**src/rtl/run_controller_if.sv**
```systemverilog
// Host program-load channel: valid/ready handshake carrying one 9-bit
// instruction word and its instruction memory address.
interface run_controller_if #(
  parameter int ADDR_W = 8
);
  logic              load_valid;
  logic              load_ready;
  logic [ADDR_W-1:0] load_addr;
  logic [8:0]        load_data;

  modport master (
    output load_valid, load_addr, load_data,
    input  load_ready
  );

  modport slave (
    input  load_valid, load_addr, load_data,
    output load_ready
  );
endinterface

```
**src/rtl/run_controller.sv**
```systemverilog
// Launch sequencer: loads program words into instruction memory, pulses the
// processor start input, then watches Halt with an optional cycle watchdog.
module run_controller #(
  parameter int START_CYCLES = 2,
  parameter int ADDR_W       = 8
) (
  input  logic               CLK,
  input  logic               reset_n,
  run_controller_if.slave    load,
  input  logic               go,
  input  logic [31:0]        timeout_limit,
  output logic               imem_we,
  output logic [ADDR_W-1:0]  imem_addr,
  output logic [8:0]         imem_wdata,
  output logic               start,
  input  logic               Halt,
  output logic               busy,
  output logic               done,
  output logic               timed_out,
  output logic [31:0]        cycle_count,
  output logic [ADDR_W:0]    load_count
);

  typedef enum logic [1:0] {IDLE, START, RUN, DONE} state_t;

  localparam logic [3:0]      START_LAST = 4'(START_CYCLES - 1);
  localparam logic [ADDR_W:0] LOAD_MAX   = {1'b1, {ADDR_W{1'b0}}};
  localparam logic [ADDR_W:0] LOAD_ONE   = {{ADDR_W{1'b0}}, 1'b1};

  state_t     state, state_nxt;
  logic [3:0] start_cnt;
  logic       accept;
  logic       timeout_hit;

  // load_ready is gated by reset_n so the host never sees ready mid-reset.
  assign load.load_ready = reset_n && (state == IDLE);
  assign accept          = load.load_valid && load.load_ready;
  assign busy            = (state == START) || (state == RUN);
  assign timeout_hit     = (timeout_limit != 32'd0) && (cycle_count == timeout_limit);

  always_ff @(posedge CLK) begin
    if (!reset_n) state <= IDLE;
    else          state <= state_nxt;
  end

  // A load handshake in the same cycle as go takes priority; go is dropped.
  always_comb begin
    state_nxt = state;
    case (state)
      IDLE:    if (go && !accept)            state_nxt = START;
      START:   if (start_cnt == START_LAST)  state_nxt = RUN;
      RUN:     if (Halt || timeout_hit)      state_nxt = DONE;
      DONE:                                  state_nxt = IDLE;
      default:                               state_nxt = IDLE;
    endcase
  end

  always_ff @(posedge CLK) begin
    if (!reset_n) begin
      start       <= 1'b0;
      done        <= 1'b0;
      imem_we     <= 1'b0;
      imem_addr   <= '0;
      imem_wdata  <= '0;
      timed_out   <= 1'b0;
      cycle_count <= '0;
      load_count  <= '0;
      start_cnt   <= '0;
    end else begin
      start   <= (state_nxt == START);
      done    <= (state_nxt == DONE);
      imem_we <= accept;

      if (accept) begin
        imem_addr  <= load.load_addr;
        imem_wdata <= load.load_data;
        if (load_count != LOAD_MAX) load_count <= load_count + LOAD_ONE;
      end

      if (state == START) start_cnt <= start_cnt + 4'd1;
      else                start_cnt <= '0;

      // Halt has priority over the watchdog; neither advances the count.
      if (state == IDLE && state_nxt == START) begin
        cycle_count <= '0;
        timed_out   <= 1'b0;
      end else if (state == RUN && !Halt) begin
        if (timeout_hit) timed_out   <= 1'b1;
        else             cycle_count <= cycle_count + 32'd1;
      end
    end
  end

endmodule

```
**src/flat_wrapper.sv**
```systemverilog
// flat-port wrapper written by rule: the top's interface ports become plain ports
module run_controller_flat 
#(
  parameter int START_CYCLES = 2,
  parameter int ADDR_W       = 8
)
  (CLK, reset_n, go, timeout_limit, imem_we, imem_addr, imem_wdata, start, Halt, busy, done, timed_out, cycle_count, load_count, load_load_valid, load_load_addr, load_load_data, load_load_ready);
  run_controller_if #(.ADDR_W(ADDR_W)) load_i ();
  input  logic CLK;
  input  logic reset_n;
  input  logic go;
  input  logic [31:0] timeout_limit;
  output logic imem_we;
  output logic [ADDR_W-1:0] imem_addr;
  output logic [8:0] imem_wdata;
  output logic start;
  input  logic Halt;
  output logic busy;
  output logic done;
  output logic timed_out;
  output logic [31:0] cycle_count;
  output logic [ADDR_W:0] load_count;
  input wire logic [$bits(load_i.load_valid)-1:0] load_load_valid;
  input wire logic [$bits(load_i.load_addr)-1:0] load_load_addr;
  input wire logic [$bits(load_i.load_data)-1:0] load_load_data;
  output wire logic [$bits(load_i.load_ready)-1:0] load_load_ready;
  assign load_i.load_valid = load_load_valid;
  assign load_i.load_addr = load_load_addr;
  assign load_i.load_data = load_load_data;
  assign load_load_ready = load_i.load_ready;
  run_controller #(.START_CYCLES(START_CYCLES), .ADDR_W(ADDR_W)) u_core (.CLK(CLK), .reset_n(reset_n), .load(load_i), .go(go), .timeout_limit(timeout_limit), .imem_we(imem_we), .imem_addr(imem_addr), .imem_wdata(imem_wdata), .start(start), .Halt(Halt), .busy(busy), .done(done), .timed_out(timed_out), .cycle_count(cycle_count), .load_count(load_count));
endmodule
```
**config.mk**
```make
export PLATFORM = ihp-sg13g2
export DESIGN_NAME = run_controller_flat
export DESIGN_NICKNAME = d
export VERILOG_FILES = /design/src/rtl/run_controller_if.sv /design/src/rtl/run_controller.sv /design/src/flat_wrapper.sv
export SDC_FILE = /design/constraint.sdc
export NUM_CORES = 1
export LEC_CHECK = 0
export BUFFER_PORTS_ARGS = -buffer_cell sg13g2_buf_2
export CORE_MARGIN = 22
export CORE_UTILIZATION = 58
export CTS_CLUSTER_DIAMETER = 100
export DETAILED_ROUTE_END_ITERATION = 10
export MAX_ROUTING_LAYER = Metal4
export PLACE_DENSITY = 0.88
export SLEW_MARGIN = 15
export SYNTH_ARGS = -nofsm -noshare
export SYNTH_HDL_FRONTEND = slang
export SYNTH_SLANG_ARGS = --single-unit
```
**constraint.sdc**
```tcl
create_clock -name CLK -period 3.2 [get_ports CLK]
set_clock_uncertainty 0.1 [all_clocks]
set_input_delay 0.32 -clock CLK [delete_from_list [all_inputs] [get_ports CLK]]
set_output_delay 0.32 -clock CLK [all_outputs]
set_load 0.005 [all_outputs]
```
==> results_dict.tcl, run 1 <==
set metrics [dict create \
    clock_path_buffers 2 \
    power_mw 1.918 \
    pin_count 118 \
    initial_core_util_pct 59.07 \
    cts_tree "built" \
    power.leakage_nw 256.2 \
    area_growth_pct 24.46 \
    row_count 29 \
    wl_um 15710 \
    synth-seq-area-share_pct 46.20 \
    wl_per_cell_um 24.20 \
    clkSinkCount 68 \
    dp_cells 620 \
    final_util_pct 73.51 \
    synth_cell_types 32 \
    crit_arrival_ps 2100 \
    p_per_area_mw_per_mm2 213.7 \
    taps 0 \
    fin_tns_setup_ps 0 \
    placed_area_mm2 0.008517 \
    vias 3758 \
    antenna_found_initial 0 \
    grt_max_degree 17 \
    ys_warn_count 1 \
    clock-root-buffer "buf_4" \
    outcome "finished with violations" \
    nets 693 \
    grt_usage_pct 12.51 \
    fmax_ghz 0.5033 \
    setup_ws_ps 1213 \
    endpoint_kind "register" \
    dp_hpwl_um 12840 \
    slew_headroom_pct 85.40 \
    htreeDepth 4 \
    worst_ep_required_time_ps 3310 \
    setup_violations 0 \
    drt-initial-drc-count 184 \
    final_cell_mix "117 x buf_2, 68 x dfrbpq_1, 68 x tiehi" \
    fin_hold_ws_ps 59.53 \
    r2r_slack_ps 1210 \
    drv_fanout 1 \
    synth-seq-cells 68 \
    port_buffers 117 \
    numCtsBuffers 17 \
    place_congestion 0.7455 \
    cap_viol_max_count 0 \
    cts.clk_slew.worst_paths_ps 40 \
    antenna_cells 0 \
    clock_latency_ps 330 \
    design_area_mm2 0.008974 \
    min-delay-path-class "input pin to register" \
    period_share_pct 62.09 \
    grt-ovfl-total 0 \
    avgSynthCellArea_um2 16.24 \
    dieHeight_um 155.5 \
    period_minus_slack_ps 1987 \
    stdcell_count 649 \
    violations "max-fanout violations" \
    ctsHoldBuffers 0 \
    critical_path_class "register to register" \
    die_x_um 155.5 \
    drv_slew 0 \
    num-fill-cells 557 \
    first_pass_iters 4 \
    hold_violations 0 \
    path_max_fanout 8 \
    core_area_mm2 0.01221 \
    worst_slew_pin_slew_ps 366.0 \
    cts_resized 0 \
    post_route_cells_drive_above_1_share_pct 21.73 \
    grt_pass1_vias 3876 \
    rsz0062_at_grt "no" \
    crit_path_start_kind "register" \
    grt_pass1_wl_um 24740 \
    ant_nets 0 \
    dp_slack_ps 1163 \
    cts_setup_buffers 0 \
    synth_cells 444 \
    syn-cell-area_mm2 0.007210 \
    ir_worst_vdd_v 0.002452 \
    dieArea_mm2 0.02418 \
    final_common_cell "buf_2" \
    drc 0 \
    vias_per_cell 5.790 \
]
==> cell type report <==
| cell class | count | area [µm²] | area share (%) |
|---|---|---|---|
| multi-input cells | 310 | 3268 | 36.41 |
| repair buffers | 146 | 1272 | 14.17 |
| tie cells | 68 | 493.5 | 5.499 |
| inverters | 28 | 152.4 | 1.698 |
| clock buffers | 17 | 391.9 | 4.367 |
| flip-flops and latches | 68 | 3331 | 37.12 |
| clock inverters | 12 | 65.32 | 0.7279 |
==> report_power, final <==
group          internal (mW)  switching, mW  total [mW]
clock network          0.387          0.242       0.630
registers               1.18        0.00895        1.18
logic                 0.0459         0.0582       0.104
==> cell usage after synthesis, drive strengths merged <==
library cell | instances | area [µm²]
nor2 | 26 | 188.7
buf | 37 | 451.8
mux2 | 2 | 36.29
inv | 28 | 152.4
or3 | 26 | 332.0
or2 | 2 | 18.14
nand3b | 1 | 12.70
nand4 | 25 | 272.2
dfrbpq | 68 | 3331
or4 | 6 | 87.09
o21ai | 52 | 471.7
and2 | 13 | 117.9
nor3 | 5 | 52.62
nand2 | 15 | 108.9
tiehi | 1 | 7.258
a21oi | 33 | 315.7
nand2b | 4 | 41.73
nand3 | 30 | 272.2
and4 | 3 | 45.36
xnor2 | 3 | 43.55
and3 | 7 | 88.91
nor4 | 18 | 196.0
xor2 | 39 | 566.1
==> per-layer routing <==
metal   GRT usage [%]  up-vias  wire [µm]
Metal1              -     1940          -
Metal2          21.19     1712       7556
Metal3          15.30      106       7668
Metal4         0.1536        0        481
Metal5              -        -          0
==> path summary, 6_finish.rpt <==
kind	startpoint	end	cells past startpoint
setup / recovery	u_core.cycle_count[0]	u_core.cycle_count[30]	9
hold / removal	load_load_addr[1]	u_core.imem_addr[1]	3
setup reg to reg	u_core.cycle_count[0]	u_core.cycle_count[30]	9
hold reg to reg	u_core.imem_addr[0]	u_core.imem_addr[0]	2
==> cells by family (layout without fill, tap and decap cells) <==
kind of cell           after synthesis  after routing  synth area share [%]
AND/OR/NAND/NOR                    181            181                 25.44
multiplexers                         2              2                0.5033
flip-flops                          68             68                 46.20
XOR/XNOR                            42             42                 8.455
AO/OA/AOI/OAI                       85             85                 10.92
other                                1             68                0.1007
buffers and inverters               65            203                 8.379
==> sequential cells by signal, summed over array words and instances, names as in the netlist <==
name and flops:
u_core.timed_out 1, u_core.imem_wdata 9, u_core.cycle_count 32, u_core.state 2
u_core.start 1, u_core.done 1, u_core.start_cnt 4, u_core.imem_addr 8
u_core.imem_we 1, u_core.load_count 9
==> worst max-delay path, cell delays in order, from the launching register on <==
cell and delay, ps:
dfrbpq_1 280, xor2_1 140, nor4_1 220, nand4_1 180, nor3_2 210, buf_1 190, buf_1 180, buf_1 180
or3_1 130, a21oi_2 50
Note: power is estimated with default switching activity, not from simulation.
==> run 2, diff against run 1 <==
--- a/config.mk
+++ b/config.mk
@@ -7,11 +7,11 @@
 export LEC_CHECK = 0
 export BUFFER_PORTS_ARGS = -buffer_cell sg13g2_buf_2
 export CORE_MARGIN = 22
-export CORE_UTILIZATION = 58
+export CORE_UTILIZATION = 49
 export CTS_CLUSTER_DIAMETER = 100
 export DETAILED_ROUTE_END_ITERATION = 10
 export MAX_ROUTING_LAYER = Metal4
-export PLACE_DENSITY = 0.88
+export PLACE_DENSITY = 0.79
 export SLEW_MARGIN = 15
 export SYNTH_ARGS = -nofsm -noshare
 export SYNTH_HDL_FRONTEND = slang
==> constraint.sdc (replaced) <==
create_clock -name CLK -period 1.6 [get_ports CLK]
set_clock_uncertainty 0.1 [all_clocks]
set_input_delay 0.16 -clock CLK [delete_from_list [all_inputs] [get_ports CLK]]
set_output_delay 0.16 -clock CLK [all_outputs]
set_load 0.005 [all_outputs]
==> run 2 against run 1 <==
Effect of this change: the flow still finishes with violations (max-fanout violations); design area increased by 8.5%; count of clock-buffer cells in the layout unchanged; cell count increased by 9.4%; via count increased by 6.4%; non-clock buffer count increased by 61.
==> results_dict.tcl, run 2 (same netlist as run 1, synthesis figures left out) <==
set metrics [dict create \
    cts_setup_buffers 0 \
    ir_worst_vdd_v 0.005949 \
    design_area_mm2 0.009736 \
    power.leakage_nw 343.0 \
    cap_viol_max_count 0 \
    reg_top3 "u_core.cycle_count x32, u_core.imem_wdata x9, u_core.load_count x9" \
    setup_violations 0 \
    p_per_area_mw_per_mm2 399.4 \
    num-fill-cells 674 \
    vias_per_cell 5.632 \
    drv_slew 0 \
    numCtsBuffers 17 \
    hold_violations 0 \
    row_count 31 \
    wl_um 17820 \
    ant_nets 0 \
    drv_fanout 1 \
    dp_slack_ps 3.490 \
    critical_path_class "register to register" \
    largest_reg_flops 32 \
    rr_worst_depth 7 \
    nets 754 \
    drt-initial-drc-count 229 \
    critPathLaunch "u_core.cycle_count[3]" \
    setup_ws_ps 59.82 \
    antenna_found_initial 0 \
    violations "max-fanout violations" \
    grt_pass1_vias 4111 \
    outcome "finished with violations" \
    htreeDepth 4 \
    place_congestion 0.7348 \
    die_x_um 165.3 \
    min-delay-path-class "input pin to register" \
    rsz0062_at_grt "yes" \
    dieArea_mm2 0.02733 \
    core_area_mm2 0.01417 \
    clkSinkCount 68 \
    crit_arrival_ps 1640 \
    dieHeight_um 165.3 \
    rr_startpoint "u_core.cycle_count[3]" \
    cts_tree "built" \
    fin_hold_ws_ps 46.14 \
    multi_input_area_mm2 0.003331 \
    pin_count 118 \
    grt_pass1_wl_um 27280 \
    grt_usage_pct 12.32 \
    crit_path_start_kind "register" \
    area_growth_pct 35.03 \
    grt_max_degree 17 \
    dp_hpwl_um 13810 \
    min_from "go" \
    period_minus_slack_ps 1540 \
    post_route_cells_drive_above_1_share_pct 23.24 \
    period_share_pct 96.26 \
    regArea_mm2 0.003335 \
    clock_path_buffers 2 \
    vias 3999 \
    hold_path_depth 5 \
    port_buffers 117 \
    initial_core_util_pct 50.87 \
    clock_latency_ps 330 \
    final_cell_mix "126 x buf_2, 68 x tiehi, 66 x dfrbpq_1" \
    path_max_fanout 4 \
    clock-root-buffer "buf_4" \
    final_common_cell "buf_2" \
    antenna_cells 0 \
    cts.clk_slew.worst_paths_ps 30 \
    slew_headroom_pct 90.07 \
    worst_slew_pin_slew_ps 249.0 \
    first_pass_iters 4 \
    taps 0 \
    drc 0 \
    placed_area_mm2 0.008862 \
    worst_ep_required_time_ps 1700 \
    largest-register "u_core.cycle_count" \
    grt-ovfl-total 0 \
    endpoint_kind "register" \
    fmax_ghz 0.6493 \
    wl_per_cell_um 25.10 \
]
run 2: cell count changes in the layout (fill, tap and decap cells not counted), moves of 2 or more:
cell / previous run / this run
buf_1: 29 / 56
buf_2: 117 / 126
nor4_2: 0 / 5
buf_8: 16 / 18
dfrbpq_2: 0 / 2
dlygate4sd3_1: 0 / 20
nor4_1: 18 / 13
buf_4: 1 / 4
dfrbpq_1: 68 / 66
run 2: repair_timing:
item	4_1_cts	5_1_grt
endpoints found under the setup margin	0	36
hold buffers	20	0
endpoints found under the hold margin	21	0
resized for setup	0	17
run 2: area by class of cell:
class / instances / share of cell area (%)
flip-flops and latches: 68 / 34.25
clock buffers: 17 / 4.025
repair buffers: 207 / 20.20
clock inverters: 12 / 0.6709
inverters: 28 / 1.565
multi-input cells: 310 / 34.22
tie cells: 68 / 5.069
run 2: worst paths after layout:
check	to	slack, ps
hold / removal	u_core.start	50
hold reg to reg	u_core.imem_addr[1]	190
setup reg to reg	u_core.cycle_count[25]	60
setup / recovery	u_core.cycle_count[25]	60
run 2: routing by layer:
layer / up-vias / GRT usage [%] / routed length, µm
Metal5: - / - / 0
Metal4: 0 / 0.1358 / 614
Metal3: 130 / 14.65 / 8366
Metal2: 1808 / 21.47 / 8842
Metal1: 2061 / - / -
run 2: power breakdown:
| part | switching (mW) | internal (mW) | total, mW |
|---|---|---|---|
| clock network | 0.493 | 0.774 | 1.27 |
| logic | 0.133 | 0.122 | 0.254 |
| registers | 0.0155 | 2.35 | 2.37 |
| total | 0.641 | 3.25 | 3.89 |
run 2: per-stage QoR:
stage | TNS (ps) | cells | total power, mW | utilization (%)
4_1_cts | 0 | 710 | 3.906 | 68.05
2_1_floorplan | 0 | 511 | 2.486 | -
6_report | 0 | 710 | 3.889 | 68.69
3_3_place_gp | 0 | 661 | 2.593 | 62.52
3_5_place_dp | 0 | 661 | 2.601 | 62.52
5_1_grt | -47.40 | 710 | 4.020 | 68.69
run 2: critical path, stage by stage, from the launching register on:
cell and delay [ps]:
dfrbpq_1 210, and4_2 220, and3_1 150, and4_2 210
buf_1 120, nand3_1 140, or3_1 170, a21oi_1 80
==> run 3, diff against run 2 <==
--- a/config.mk
+++ b/config.mk
@@ -5,13 +5,14 @@
 export SDC_FILE = /design/constraint.sdc
 export NUM_CORES = 1
 export LEC_CHECK = 0
+export ABC_AREA = 1
 export BUFFER_PORTS_ARGS = -buffer_cell sg13g2_buf_2
 export CORE_MARGIN = 22
-export CORE_UTILIZATION = 49
+export CORE_UTILIZATION = 48
 export CTS_CLUSTER_DIAMETER = 100
 export DETAILED_ROUTE_END_ITERATION = 10
 export MAX_ROUTING_LAYER = Metal4
-export PLACE_DENSITY = 0.79
+export PLACE_DENSITY = 0.78
 export SLEW_MARGIN = 15
 export SYNTH_ARGS = -nofsm -noshare
 export SYNTH_HDL_FRONTEND = slang
==> run 3 against run 2 <==
Effect of this change: the run ends with max-fanout violations, negative setup slack unresolved; sequential power is essentially flat; maximum frequency down 27%; via count increased by 9.1%; cell count rose by 19%; sequential cell count unchanged; combinational power increased by 19%; clock power barely moved.
==> results_dict.tcl, run 3 <==
set metrics [dict create \
    fin_hold_ws_ps 40.82 \
    grt_pass1_vias 4432 \
    dp_hpwl_um 13580 \
    cp_top_family "simple AND/OR/NAND/NOR gates" \
    drt-initial-drc-count 235 \
    vias_per_cell 5.163 \
    dieArea_mm2 0.02607 \
    design_area_mm2 0.01062 \
    slowest_stage "dfrbpq_2" \
    largest-register "u_core.cycle_count" \
    initial_core_util_pct 49.88 \
    synth-seq-area-share_pct 50.29 \
    ir_worst_vdd_v 0.009373 \
    min_from "go" \
    path_max_fanout 3 \
    critPathLaunch "u_core.cycle_count[2]" \
    path_buf_inv 1 \
    power.leakage_nw 253.0 \
    outcome "finished with violations" \
    synth_cell_types 24 \
    antenna_cells 0 \
    antenna_found_initial 0 \
    dr_wl_metal3_um 7872 \
    period_share_pct 132.5 \
    port_buffers 117 \
    synth-seq-cells 68 \
    drc 0 \
    setup_ws_ps -520.4 \
    worst_ep_required_time_ps 1710 \
    worst_slew_pin_slew_ps 241.2 \
    place_congestion 0.7304 \
    synth_top_cell_area_share_pct 50.29 \
    synth_most_common_cell "nor2_1" \
    grt_usage_pct 13.59 \
    avgSynthCellArea_um2 14.37 \
    stdcell_count 845 \
    cts.clk_slew.worst_paths_ps 30 \
    num-fill-cells 515 \
    row_count 30 \
    wl_um 19330 \
    clkSinkCount 68 \
    taps 0 \
    die_x_um 161.5 \
    wl_metal2_um 10170 \
    pin_count 118 \
    clock-root-buffer "buf_4" \
    synth_area_leaders "dfrbpq_1 50%, nor2_1 10%, nand2_1 5.9%" \
    grt_max_degree 17 \
    crit_path_start_kind "register" \
    final_common_cell "buf_2" \
    syn-cell-area_mm2 0.006624 \
    rr_startpoint "u_core.cycle_count[2]" \
    rsz0062_at_grt "yes" \
    cpMostUsedCell "nor2b_2" \
    slew_headroom_pct 90.38 \
    min-delay-path-class "input pin to register" \
    setup_violations 29 \
    clock_latency_ps 330 \
    cts_tree "built" \
    period_minus_slack_ps 2120 \
    fmax_ghz 0.4716 \
    final_cell_mix "135 x buf_2, 133 x buf_1, 68 x tiehi" \
    drv_fanout 1 \
    htreeDepth 4 \
    critical_path_class "register to register" \
    ys.flop_type "dfrbpq_1" \
    grt_pass1_wl_um 28950 \
    dieHeight_um 161.5 \
    post_route_cells_drive_above_1_share_pct 32.19 \
    placed_area_mm2 0.009027 \
    ant_nets 0 \
    drv_slew 0 \
    r2r_slack_ps -520 \
    violations "max-fanout violations, negative setup slack" \
    hold_violations 0 \
    first_pass_iters 4 \
    crit_chain "nand3_1 > nor2b_2 > nand3_1 > nand2b_2 > nor2_2 > nand2_2 > nor2b_2 > nand2_2 > nor2_2 > nand3_1 > nor2b_2 > nand2_2 > nor2b_2 > nand2_2 > inv_2 > nand3_1 > nor2b_2 > and2_2 > nor2_1 > nor3_2" \
    cap_viol_max_count 0 \
    crit_arrival_ps 2230 \
    nets 889 \
    p_per_area_mw_per_mm2 371.9 \
    grt-ovfl-total 0 \
    numCtsBuffers 17 \
    synth_cells 461 \
    max_stage_delay_ps 190 \
    area_growth_pct 60.29 \
    route.metal4.wl_um 1292 \
    yosysTopAreaCell "dfrbpq_1" \
    reg_top3 "u_core.cycle_count x32, u_core.imem_wdata x9, u_core.load_count x9" \
    endpoint_kind "register" \
    ys_warn_count 1 \
    vias 4363 \
    largest_reg_flops 32 \
    wl_per_cell_um 22.88 \
    core_area_mm2 0.01328 \
    clock_path_buffers 2 \
    dp_cells 756 \
    ys_top_cells_by_count "91 x nor2_1, 68 x dfrbpq_1, 66 x inv_1" \
]
## run 3: changes by cell type in the layout (fill, tap and decap cells not counted), sizes merged, moves of 11 or more
cell and delta:
nor4 -12, xor2 -39, nor2b +13, nand4 -15, buf +92, or3 -26
o21ai -31, and2 -11, nand2 +43, nor3 +34, xnor2 +22, a21oi -19
inv +40, nor2 +68
## run 3: layer usage
layer / track usage [%] / share of wire (%)
Metal3: 14.35 / 41
Metal2: 25.11 / 53
Metal4: 1.070 / 6.7
Metal5: - / 0
## run 3: through the flow
step           setup TNS (ps)  power, mW  utilization [%]  setup WS, ps
5_1_grt                -10580      4.075            79.95        -660.8
3_5_place_dp            -5448      2.644            67.96        -390.4
6_report                -6620      3.949            79.95        -520.4
3_3_place_gp            -3386      2.637            67.96        -286.8
2_1_floorplan           -1061      2.500                -        -243.8
4_1_cts                 -5688      3.939            77.45        -366.4
## run 3: final timing paths
check                           end  cells past startpoint
max          u_core.cycle_count[21]                     20
min reg2reg    u_core.imem_wdata[8]                      2
max reg2reg  u_core.cycle_count[21]                     20
min                    u_core.start                      5
## run 3: cell type report
cell class | instances | area, µm² | share of cell area (%)
Clock buffer | 17 | 391.9 | 3.691
Clock inverter | 12 | 65.32 | 0.6152
Inverter | 68 | 406.4 | 3.828
Multi-Input combinational cell | 315 | 3179 | 29.94
Sequential cell | 68 | 3344 | 31.49
Tie cell | 68 | 493.5 | 4.648
Timing Repair Buffer | 297 | 2738 | 25.79
## run 3: cell families (layout without fill, tap and decap cells)
family	Yosys count	in the layout	synth area share, %
compound gates	36	36	4.985
xor+xnor	25	25	5.478
buf+inv	77	394	6.628
flops	68	68	50.29
other cells	1	68	0.1096
simple gates	254	254	32.51
## run 3: timing repair
| item | CTS | global route |
|---|---|---|
| pin swaps | 15 | 32 |
| setup buffers | 70 | 26 |
| hold endpoints to repair | 18 | 0 |
| hold buffers | 18 | 0 |
| resized for setup | 31 | 90 |
| setup endpoints to repair | 34 | 37 |
## run 3: worst reg2reg max path, stage by stage, from the launching register on
cell      delay, ps
dfrbpq_2        190
nand3_1         140
nor2b_2          90
nand3_1         100
nand2b_2        150
nor2_2           90
nand2_2          70
nor2b_2          70
nand2_2          60
nor2_2           60
nand3_1         120
nor2b_2         110
nand2_2          70
nor2b_2          70
nand2_2          60
inv_2            40
nand3_1         100
nor2b_2          90
and2_2          130
nor2_1           40
nor3_2           60
## run 3: power by group
group | switching [mW] | internal, mW
Combinational | 0.157 | 0.145
Clock | 0.497 | 0.775
Sequential | 0.0172 | 2.36
Total | 0.672 | 3.28
